<file path="src/rtl/dff_bank_wr_sched.sv">
// -----------------------------------------------------------------------------
// dff_bank_wr_sched
//
// Write scheduler for a bank of N gate-level dff registers, each W bits wide.
// Two requesters share the bank's single write data bus. A round-robin arbiter
// picks a winner in IDLE, the winner's address and data are latched, and the
// scheduler then runs a SETUP / STROBE / HOLD sequence on that register's
// clock line. D is stable for a full cycle before C rises, and for a full
// cycle after C falls. The bank's read path (Q/nQ) does not pass through here.
//
// Ports:
//   C              clock, all state updates on the rising edge
//   R              synchronous reset, active-high
//   req0/addr0/wdata0, ack0   requester 0 (req held until ack)
//   req1/addr1/wdata1, ack1   requester 1
//   bank_D  [W-1:0]  shared data bus to every bank register's D input
//   bank_C  [N-1:0]  per-register clock strobes, at most one bit high
//   busy            high in every non-IDLE state
//   owner           current or most recently granted requester
//
// All outputs are registered. One transaction takes 4 cycles; request-to-ack
// latency is 3 cycles.
// -----------------------------------------------------------------------------
module dff_bank_wr_sched #(
  parameter int W  = 8,
  parameter int N  = 4,
  parameter int AW = 2
) (
  input  logic          C,
  input  logic          R,
  input  logic          req0,
  input  logic [AW-1:0] addr0,
  input  logic [W-1:0]  wdata0,
  output logic          ack0,
  input  logic          req1,
  input  logic [AW-1:0] addr1,
  input  logic [W-1:0]  wdata1,
  output logic          ack1,
  output logic [W-1:0]  bank_D,
  output logic [N-1:0]  bank_C,
  output logic          busy,
  output logic          owner
);

  typedef enum logic [1:0] {
    IDLE   = 2'd0,
    SETUP  = 2'd1,
    STROBE = 2'd2,
    HOLD   = 2'd3
  } state_t;

  state_t          state, state_n;
  logic [AW-1:0]   a_lat, a_lat_n;
  logic [W-1:0]    bank_d_n;
  logic [N-1:0]    bank_c_n;
  logic            ack0_n, ack1_n;
  logic            busy_n;
  logic            owner_n;
  logic            winner;
  logic [N-1:0]    strobe_mask;

  // One-hot decode of the latched address. An address at or beyond N matches
  // no bit, so the transaction still sequences and acks but writes nothing.
  always_comb begin
    strobe_mask = '0;
    for (int i = 0; i < N; i++) begin
      if (a_lat == AW'(i)) strobe_mask[i] = 1'b1;
    end
  end

  // Round-robin pick: a lone request wins outright; under contention the
  // requester that did not own the bus last time wins, giving strict
  // alternation. Only consulted in IDLE.
  always_comb begin
    if (req0 && req1) winner = ~owner;
    else              winner = req1;
  end

  // Next-state and next-output logic.
  // NOTE: every signal written here gets a default first; a path that leaves
  // one unassigned would infer a latch.
  always_comb begin
    state_n  = state;
    a_lat_n  = a_lat;
    bank_d_n = bank_D;   // data bus holds its value until the next grant
    bank_c_n = '0;       // strobe is high for exactly one cycle
    ack0_n   = 1'b0;     // acks are single-cycle pulses
    ack1_n   = 1'b0;
    owner_n  = owner;

    unique case (state)
      IDLE: begin
        if (req0 || req1) begin
          owner_n  = winner;
          a_lat_n  = winner ? addr1  : addr0;
          bank_d_n = winner ? wdata1 : wdata0;
          state_n  = SETUP;
        end
      end
      SETUP: begin
        bank_c_n = strobe_mask;
        state_n  = STROBE;
      end
      STROBE: begin
        ack0_n  = (owner == 1'b0);
        ack1_n  = (owner == 1'b1);
        state_n = HOLD;
      end
      HOLD: begin
        state_n = IDLE;
      end
      default: begin
        state_n = IDLE;
      end
    endcase

    busy_n = (state_n != IDLE);
  end

  // State and output registers. Reset cuts any in-flight strobe and
  // suppresses the ack of the aborted transaction, since both are simply
  // forced back to their idle values on the reset edge.
  // NOTE: sequential state uses non-blocking assignments so every register
  // samples the pre-edge values regardless of statement order.
  always_ff @(posedge C) begin
    if (R) begin
      state  <= IDLE;
      a_lat  <= '0;
      bank_D <= '0;
      bank_C <= '0;
      ack0   <= 1'b0;
      ack1   <= 1'b0;
      busy   <= 1'b0;
      owner  <= 1'b1;   // makes requester 0 win the first tie
    end else begin
      state  <= state_n;
      a_lat  <= a_lat_n;
      bank_D <= bank_d_n;
      bank_C <= bank_c_n;
      ack0   <= ack0_n;
      ack1   <= ack1_n;
      busy   <= busy_n;
      owner  <= owner_n;
    end
  end

endmodule

</file>
<file path="config.mk">
export PLATFORM = asap7
export DESIGN_NAME = dff_bank_wr_sched
export DESIGN_NICKNAME = d
export VERILOG_FILES = /design/src/rtl/dff_bank_wr_sched.sv
export SDC_FILE = /design/constraint.sdc
export NUM_CORES = 1
export LEC_CHECK = 0
export BUFFER_PORTS_ARGS = -buffer_cell BUFx2_ASAP7_75t_R
export CAP_MARGIN = 10
export CORE_UTILIZATION = 45
export CORNER = TC
export CTS_CLUSTER_DIAMETER = 10
export DETAILED_ROUTE_END_ITERATION = 10
export HOLD_SLACK_MARGIN = 5.0
export PLACE_DENSITY_LB_ADDON = 0.1
export SYNTH_ARGS = -nofsm -noshare
export SYNTH_HDL_FRONTEND = slang
export SYNTH_SLANG_ARGS = --single-unit
</file>
<file path="constraint.sdc">
# times in ps, capacitances in fF
create_clock -name C -period 440 [get_ports C]
set_input_delay 22 -clock C [delete_from_list [all_inputs] [get_ports C]]
set_output_delay 22 -clock C [all_outputs]
set_load 10 [all_outputs]
</file>
## Word level (Yosys, flattened, before mapping)

Cells that the tools add are included.

- Register bits after elaboration: 20
- Input bits: 24
- Output and inout port bits: 16

- Equality and inequality tests: 6
- Muxes and demuxes: 9
- Bitwise gates (word level): 3
- Reductions and logical operators: 8

Operators with widths:

| operator | count |
|---|---|
| equality test 2 bit (second input constant) | 4 |
| 2-to-1 mux 8 bit | 1 |
| case mux 2 bit (4 select lines) | 1 |
| 2-to-1 mux 1 bit | 5 |
| equality test 2 x 1 -> 1 bit (second input constant) | 2 |
| logical NOT 2 bit | 2 |
| 2-to-1 mux 2 bit | 2 |
| OR reduction 2 bit | 2 |
| inverter 1 bit | 3 |
| AND reduction 2 bit | 1 |
| nonzero test 2 bit | 1 |
| logical AND 1 bit | 1 |
| logical OR 1 bit | 1 |

## Depth between registers and ports, before layout

Gate-level depths: netlist of run 1.

- Depth after elaboration: 4
- Mapped depth: 5

## Least setup slack after synthesis of run 1

No wires, ideal clock.

- Path kind: register -> register
- From: reg state[1]
- To: reg a_lat[0]
- Arrival time: 185.6 ps
- Data required time: 419.9 ps
- Slack: 234.3 ps
- Stages on the path, launching flop included: 6
- Path through: DFFHQNx1 INVx1 OR3x1 BUFx3 NAND2x1 OA211x2

- Longest elaborated chain between the ends: 2

Ends and longest elaborated chain:

| item | line | source |
|---|---|---|
| start, declared | 52 | `state_t state, state_n;` |
| start signal, assigned | 136 | `state <= state_n;` |
| logical NOT 2 bit | 91 | `unique case (state)` |
| AND reduction 2 bit (no source line) | -- |  |
| end signal, assigned | 137 | `a_lat <= a_lat_n;` |
| end, declared | 53 | `logic [AW-1:0] a_lat, a_lat_n;` |

Every way passes these cells.
A chain may end at the register's enable or synchronous reset.

## Worst setup path in the final report of run 1

- From: reg state[1]
- To: reg bank_D[1]

- Longest elaborated chain between the ends: 2

Ends and longest elaborated chain:

| item | line | source |
|---|---|---|
| logical NOT 2 bit | 91 |  |
| AND reduction 2 bit (no source line) | -- |  |
| end signal, assigned | 138 | `bank_D <= bank_d_n;` |
| end, declared | 39 | `output logic [W-1:0] bank_D,` |

Every way passes these cells.

==> impl_metrics.tcl, run 1 <==
set metrics [dict create \
    vias 989 \
    synth_top_area_cell "DFFHQNx1" \
    status "finished, final reports clean" \
    syn_avg_cell_area_sq_um 0.120 \
    drt-vias-per-instance 5.35 \
    crit_chain "INVx1 > OR3x1 > AO21x1 > OA211x2" \
    ios 40 \
    place_area_sq_um 16.4 \
    m2_length_um 87 \
    row_count 19 \
    overflow 0 \
    htreeDepth 1 \
    setup.worst_path.start_class "flip-flop" \
    yosys_register_bits 20 \
    cts-resized-gates 0 \
    synthFlopType "DFFHQNx1" \
    drc 0 \
    critical_path_required_ps 486 \
    wl_um 226 \
    syn_inst 107 \
    root_buffer "BUFx2" \
    min_delay_path_depth 3 \
    r2r_slack_ps 183 \
    gp_congestion 0.485 \
    area_growth_pct 30.6 \
    fin_setup_tns_ps 0 \
    utilization 0.619 \
    m3WireLength_um 90 \
    clockBufferDepth 2 \
    rsz0062_at_grt "false" \
    max_freq_ghz 3.89 \
    grt_pass1_vias 978 \
    dieArea_sq_um 54.0 \
    nets 172 \
    yosysSeqAreaShare 0.453 \
    synth_most_common_cell "INVx1" \
    timing.rr.start "state[1]" \
    slowest_delay_ps 95 \
    r2r_end "bank_D[1]" \
    p_leak_nw 13.3 \
    cp.arrival_ps 303 \
    clock_skew_ps 4.15 \
    die_w_um 7.35 \
    final_hold_viol_count 0 \
    synth_top_cells_by_area "DFFHQNx1 (45%), OA211x2 (9.1%), INVx1 (7.8%)" \
    synthArstFlopShare 0 \
    setup.worst_path.start "state[1]" \
    cts_buffers 3 \
    cap_violations 0 \
    yosysTopAreaCellShare 0.453 \
    crit_fanout 22 \
    min_path_type "in -> reg" \
    worst_path_max_delay_cell "OR3x1" \
    cp-endpoint "bank_D[1]" \
    setup_violations 0 \
    fin_area_sq_um 16.8 \
    drive_gt1_frac 0.463 \
    finalCritPeriodShare 0.585 \
    dpl.hpwl_um 176 \
    first_pass_iters 2 \
    cts_tree "built" \
    endpoint_kind "flip-flop" \
    grt_pass1_wl_um 371 \
    core_area_sq_um 27.1 \
    track_usage 0.0559 \
    ant_nets 0 \
    worst_pin_slew_ps 182 \
    relSlewSlack 0.430 \
    drtIter0Drc 18 \
    critical_path_class "reg -> reg" \
    yosys_warnings 1 \
    ir_drop_mv 3.79 \
    period_minus_slack_ps 257 \
    reg2reg_depth 4 \
    antenna_cells 0 \
    insertion_delay_ps 47 \
    route.m4.wl_um 25 \
    cts_num_sinks 20 \
    grt_max_degree 23 \
    start_util 0.474 \
    synthTopCellsByCount "INVx1 (23), DFFHQNx1 (20), AND2x2 (11), NAND2x1 (11)" \
    synth_fp_nets 131 \
    portBuffers 39 \
    slew_viol_final 0 \
    clkTransAtPathRegs_ps 36 \
    chipHeight_um 7.35 \
    p_per_area_mw_per_mm2 8110 \
    yosysUniqueCellTypes 16 \
    wl_per_cell_um 1.22 \
    syn_area_sq_um 12.9 \
]
-- timing repair --
item                                   CTS  global route
endpoints found under the hold margin    3             0
hold buffers                             2             0
setup endpoints to repair                0             0
setup buffers                            0             0
-- routing by layer --
metal / part of all wire / GRT usage / vias up
M1: - / - / 415
M2: 0.38 / 0.111 / 487
M3: 0.40 / 0.0949 / 61
M4: 0.11 / 0.0330 / 26
M5: 0.097 / 0.0403 / 0
M6: 0 / 0 / 0
M7: 0 / 0 / -
-- registers in the layout, summed over array words and instances, names as in the netlist --
name,cells
owner,1
a_lat,2
state,2
bank_C,4
bank_D,8
ack1,1
ack0,1
busy,1
-- area by class of cell --
class / count / area, sq um
fillers: 155 / 10.3
clock inverters: 1 / 0.0729
multi-input cells: 59 / 5.58
repair buffers: 41 / 2.99
well taps: 38 / 1.11
clock buffers: 3 / 0.219
inverters: 23 / 1.01
flip-flops and latches: 20 / 5.83
-- cells in the final DEF (no fill, tap or decap) --
master / synthesis / layout
BUFx2: 3 / 44
INVx1: 23 / 23
DFFHQNx1: 20 / 20
AND2x2: 11 / 11
NAND2x1: 11 / 11
AO21x1: 10 / 10
OA211x2: 10 / 10
OR3x1: 5 / 5
NOR2x1: 4 / 4
AND3x1: 4 / 4
AOI211x1: 1 / 1
OR2x2: 1 / 1
OAI21x1: 1 / 1
OA21x2: 1 / 1
INVx3: 0 / 1
-- worst min-delay path by stage --
stage | start | end | slack [ps]
2_1_floorplan | R | state[0] | 20
3_3_place_gp | R | state[0] | 47
3_5_place_dp | R | state[0] | 47
4_1_cts | req0 | state[0] | 6
5_1_grt | req0 | state[0] | 7
6_report | req0 | state[0] | 7
-- metrics by stage --
stage | hold slack, ps | instances | worst slack, ps | power, mW
6_report | 6.86 | 185 | 183 | 0.136
5_1_grt | 6.84 | 185 | 172 | 0.141
4_1_cts | 6.50 | 185 | 183 | 0.137
3_5_place_dp | 47.4 | 179 | 186 | 0.114
3_3_place_gp | 46.9 | 179 | 191 | 0.113
2_1_floorplan | 20.3 | 107 | 234 | 0.105
-- critical path, delay by kind of cell (launching register included) --
family | cells | cell delay, ps
AOI/OAI and AO/OA | 2 | 74
buffers and inverters | 1 | 17
DFF | 1 | 68
and+or+nand+nor | 1 | 95
-- where the power goes --
| part | total, mW | internal, mW | switching, mW |
|---|---|---|---|
| Combinational | 0.0464 | 0.0187 | 0.0277 |
| Sequential | 0.0650 | 0.0609 | 0.00406 |
| Clock | 0.0251 | 0.00803 | 0.0170 |
-- logic make-up (layout without fill, tap and decap cells) --
family,Yosys count,in the layout,share of synthesized area
simple gates,36,36,0.245
buf+inv,28,68,0.113
compound gates,23,23,0.189
flops,20,20,0.453
Note: power is estimated with default switching activity, not from simulation.
==> run 2, diff against run 1 <==
Clock period 440 ps to 245 ps, I/O delays scaled along.
==> run 2 against run 1 <==
Compared with the run above: largest cell class unchanged; critical endpoint is now bank_D[4]; fmax grew 16%; routed wire length grew 0.88%; register-to-register slack lost 160 ps; first-iteration DRC count shrank 39%.
==> impl_metrics.tcl, run 2 (same netlist as run 1, synthesis figures left out) <==
set metrics [dict create \
    p_leak_nw 13.5 \
    portBuffers 39 \
    seqCellArea_sq_um 5.83 \
    max_freq_ghz 4.51 \
    setup.worst_path.start_class "flip-flop" \
    slowest_delay_ps 69 \
    fin_area_sq_um 17.0 \
    final_cell_mix "BUFx2 (45), INVx1 (23), DFFHQNx1 (20), AND2x2 (11), NAND2x1 (11)" \
    antenna_cells 0 \
    worst_pin_slew_ps 80.7 \
    finalCritPeriodShare 0.905 \
    drive_gt1_frac 0.470 \
    chipHeight_um 7.35 \
    gp_congestion 0.483 \
    p_total_uw 246 \
    busiest_layer "M3" \
    cts_num_sinks 20 \
    area_growth_pct 31.8 \
    reg2reg_depth 5 \
    layout.filler_cells 161 \
    insertion_delay_ps 47 \
    drtIter0Drc 11 \
    grt_util_m2 0.100 \
    grt_use_m3 0.105 \
    root_buffer "BUFx2" \
    largest_reg_flops 8 \
    r2r_slack_ps 23 \
    row_count 19 \
    vias 968 \
    endpoint_kind "flip-flop" \
    multi_input_area_sq_um 5.58 \
    first_pass_iters 2 \
    cp.arrival_ps 267 \
    critical_path_class "reg -> reg" \
    ios 40 \
    track_usage 0.0555 \
    relSlewSlack 0.748 \
    grtUsagem4 0.0330 \
    drc 0 \
    htreeDepth 1 \
    crit_fanout 22 \
    crit_chain "INVx1 > OR3x1 > BUFx3 > AO21x1 > OA211x2" \
    wl_um 228 \
    period_minus_slack_ps 222 \
    rsz0062_at_grt "false" \
    p_per_area_mw_per_mm2 14500 \
    clkTransAtPathRegs_ps 37 \
    grt_pass1_wl_um 374 \
    pre_cts_slack_ps 31.8 \
    slew_viol_final 0 \
    cts_buffers 3 \
    start_util 0.474 \
    core_area_sq_um 27.1 \
    nets 174 \
    grt_max_degree 23 \
    grt_pass1_vias 1002 \
    status "finished, final reports clean" \
    final_common_cell "BUFx2" \
    overflow 0 \
    setup.worst_path.start "state[1]" \
    place_area_sq_um 16.5 \
    hold_ws_ps 9.37 \
    clockBufferDepth 2 \
    layout_setup_ws_ps 23.4 \
    cp-endpoint "bank_D[4]" \
    drt-vias-per-instance 5.18 \
    clock_skew_ps 4.91 \
    worst_path_max_delay_cell "DFFHQNx1" \
    cts_tree "built" \
    reg_top3 "bank_D x8, bank_C x4" \
    die_w_um 7.35 \
    r2r_end "bank_D[4]" \
    ant_nets 0 \
    dpl.hpwl_um 178 \
    final_hold_viol_count 0 \
    post-cts-setup-buffers 0 \
    fin_setup_tns_ps 0 \
    dieArea_sq_um 54.0 \
    min_path_type "in -> reg" \
    regMostFlops "bank_D" \
    critical_path_required_ps 290 \
    setup_violations 0 \
    timing.rr.start "state[1]" \
    ir_drop_mv 6.17 \
    wl_per_cell_um 1.22 \
    cap_violations 0 \
]
run 2: stage by stage:
stage          cells   util
2_1_floorplan    107      -
3_3_place_gp     180  0.606
3_5_place_dp     180  0.606
4_1_cts          187  0.625
5_1_grt          187  0.625
6_report         187  0.625
run 2: final cells by class:
cell class              count  share of cell area
multi-input cells          59               0.329
clock buffers               3              0.0129
repair buffers             43               0.186
clock inverters             1             0.00430
inverters                  23              0.0593
well taps                  38              0.0653
flip-flops and latches     20               0.344
run 2: worst min path at each step:
stage	startpoint	end	slack, ps	cells after the start
6_report	wdata0[0]	bank_D[0]	9	3
5_1_grt	wdata0[0]	bank_D[0]	7	3
4_1_cts	wdata0[0]	bank_D[0]	9	3
3_5_place_dp	R	state[0]	36	2
3_3_place_gp	R	state[0]	36	2
2_1_floorplan	R	state[0]	11	1
run 2: repair_timing:
action | 4_1_cts | 5_1_grt
hold buffers | 3 | 0
resized for setup | 0 | 0
endpoints found under the hold margin | 6 | 0
run 2: worst max-delay path, delay by kind of cell (launching register included):
kind                   cells  cell delay, ps
AO/OA/AOI/OAI              2              62
buffers and inverters      2              55
AND/OR/NAND/NOR            1              30
flip-flops                 1              69
run 2: power by group:
| group | switching [mW] | total (mW) | internal, mW |
|---|---|---|---|
| sequential | 0.00730 | 0.117 | 0.109 |
| clock | 0.0308 | 0.0453 | 0.0144 |
| combinational | 0.0500 | 0.0836 | 0.0337 |
run 2: metal layers:
layer | routed length [um] | share of wire | up-vias
M1 | - | - | 419
M2 | 83 | 0.36 | 477
M3 | 98 | 0.43 | 48
M4 | 25 | 0.11 | 24
M5 | 20 | 0.088 | 0
M6 | 0 | 0 | 0
M7 | 0 | 0 | -
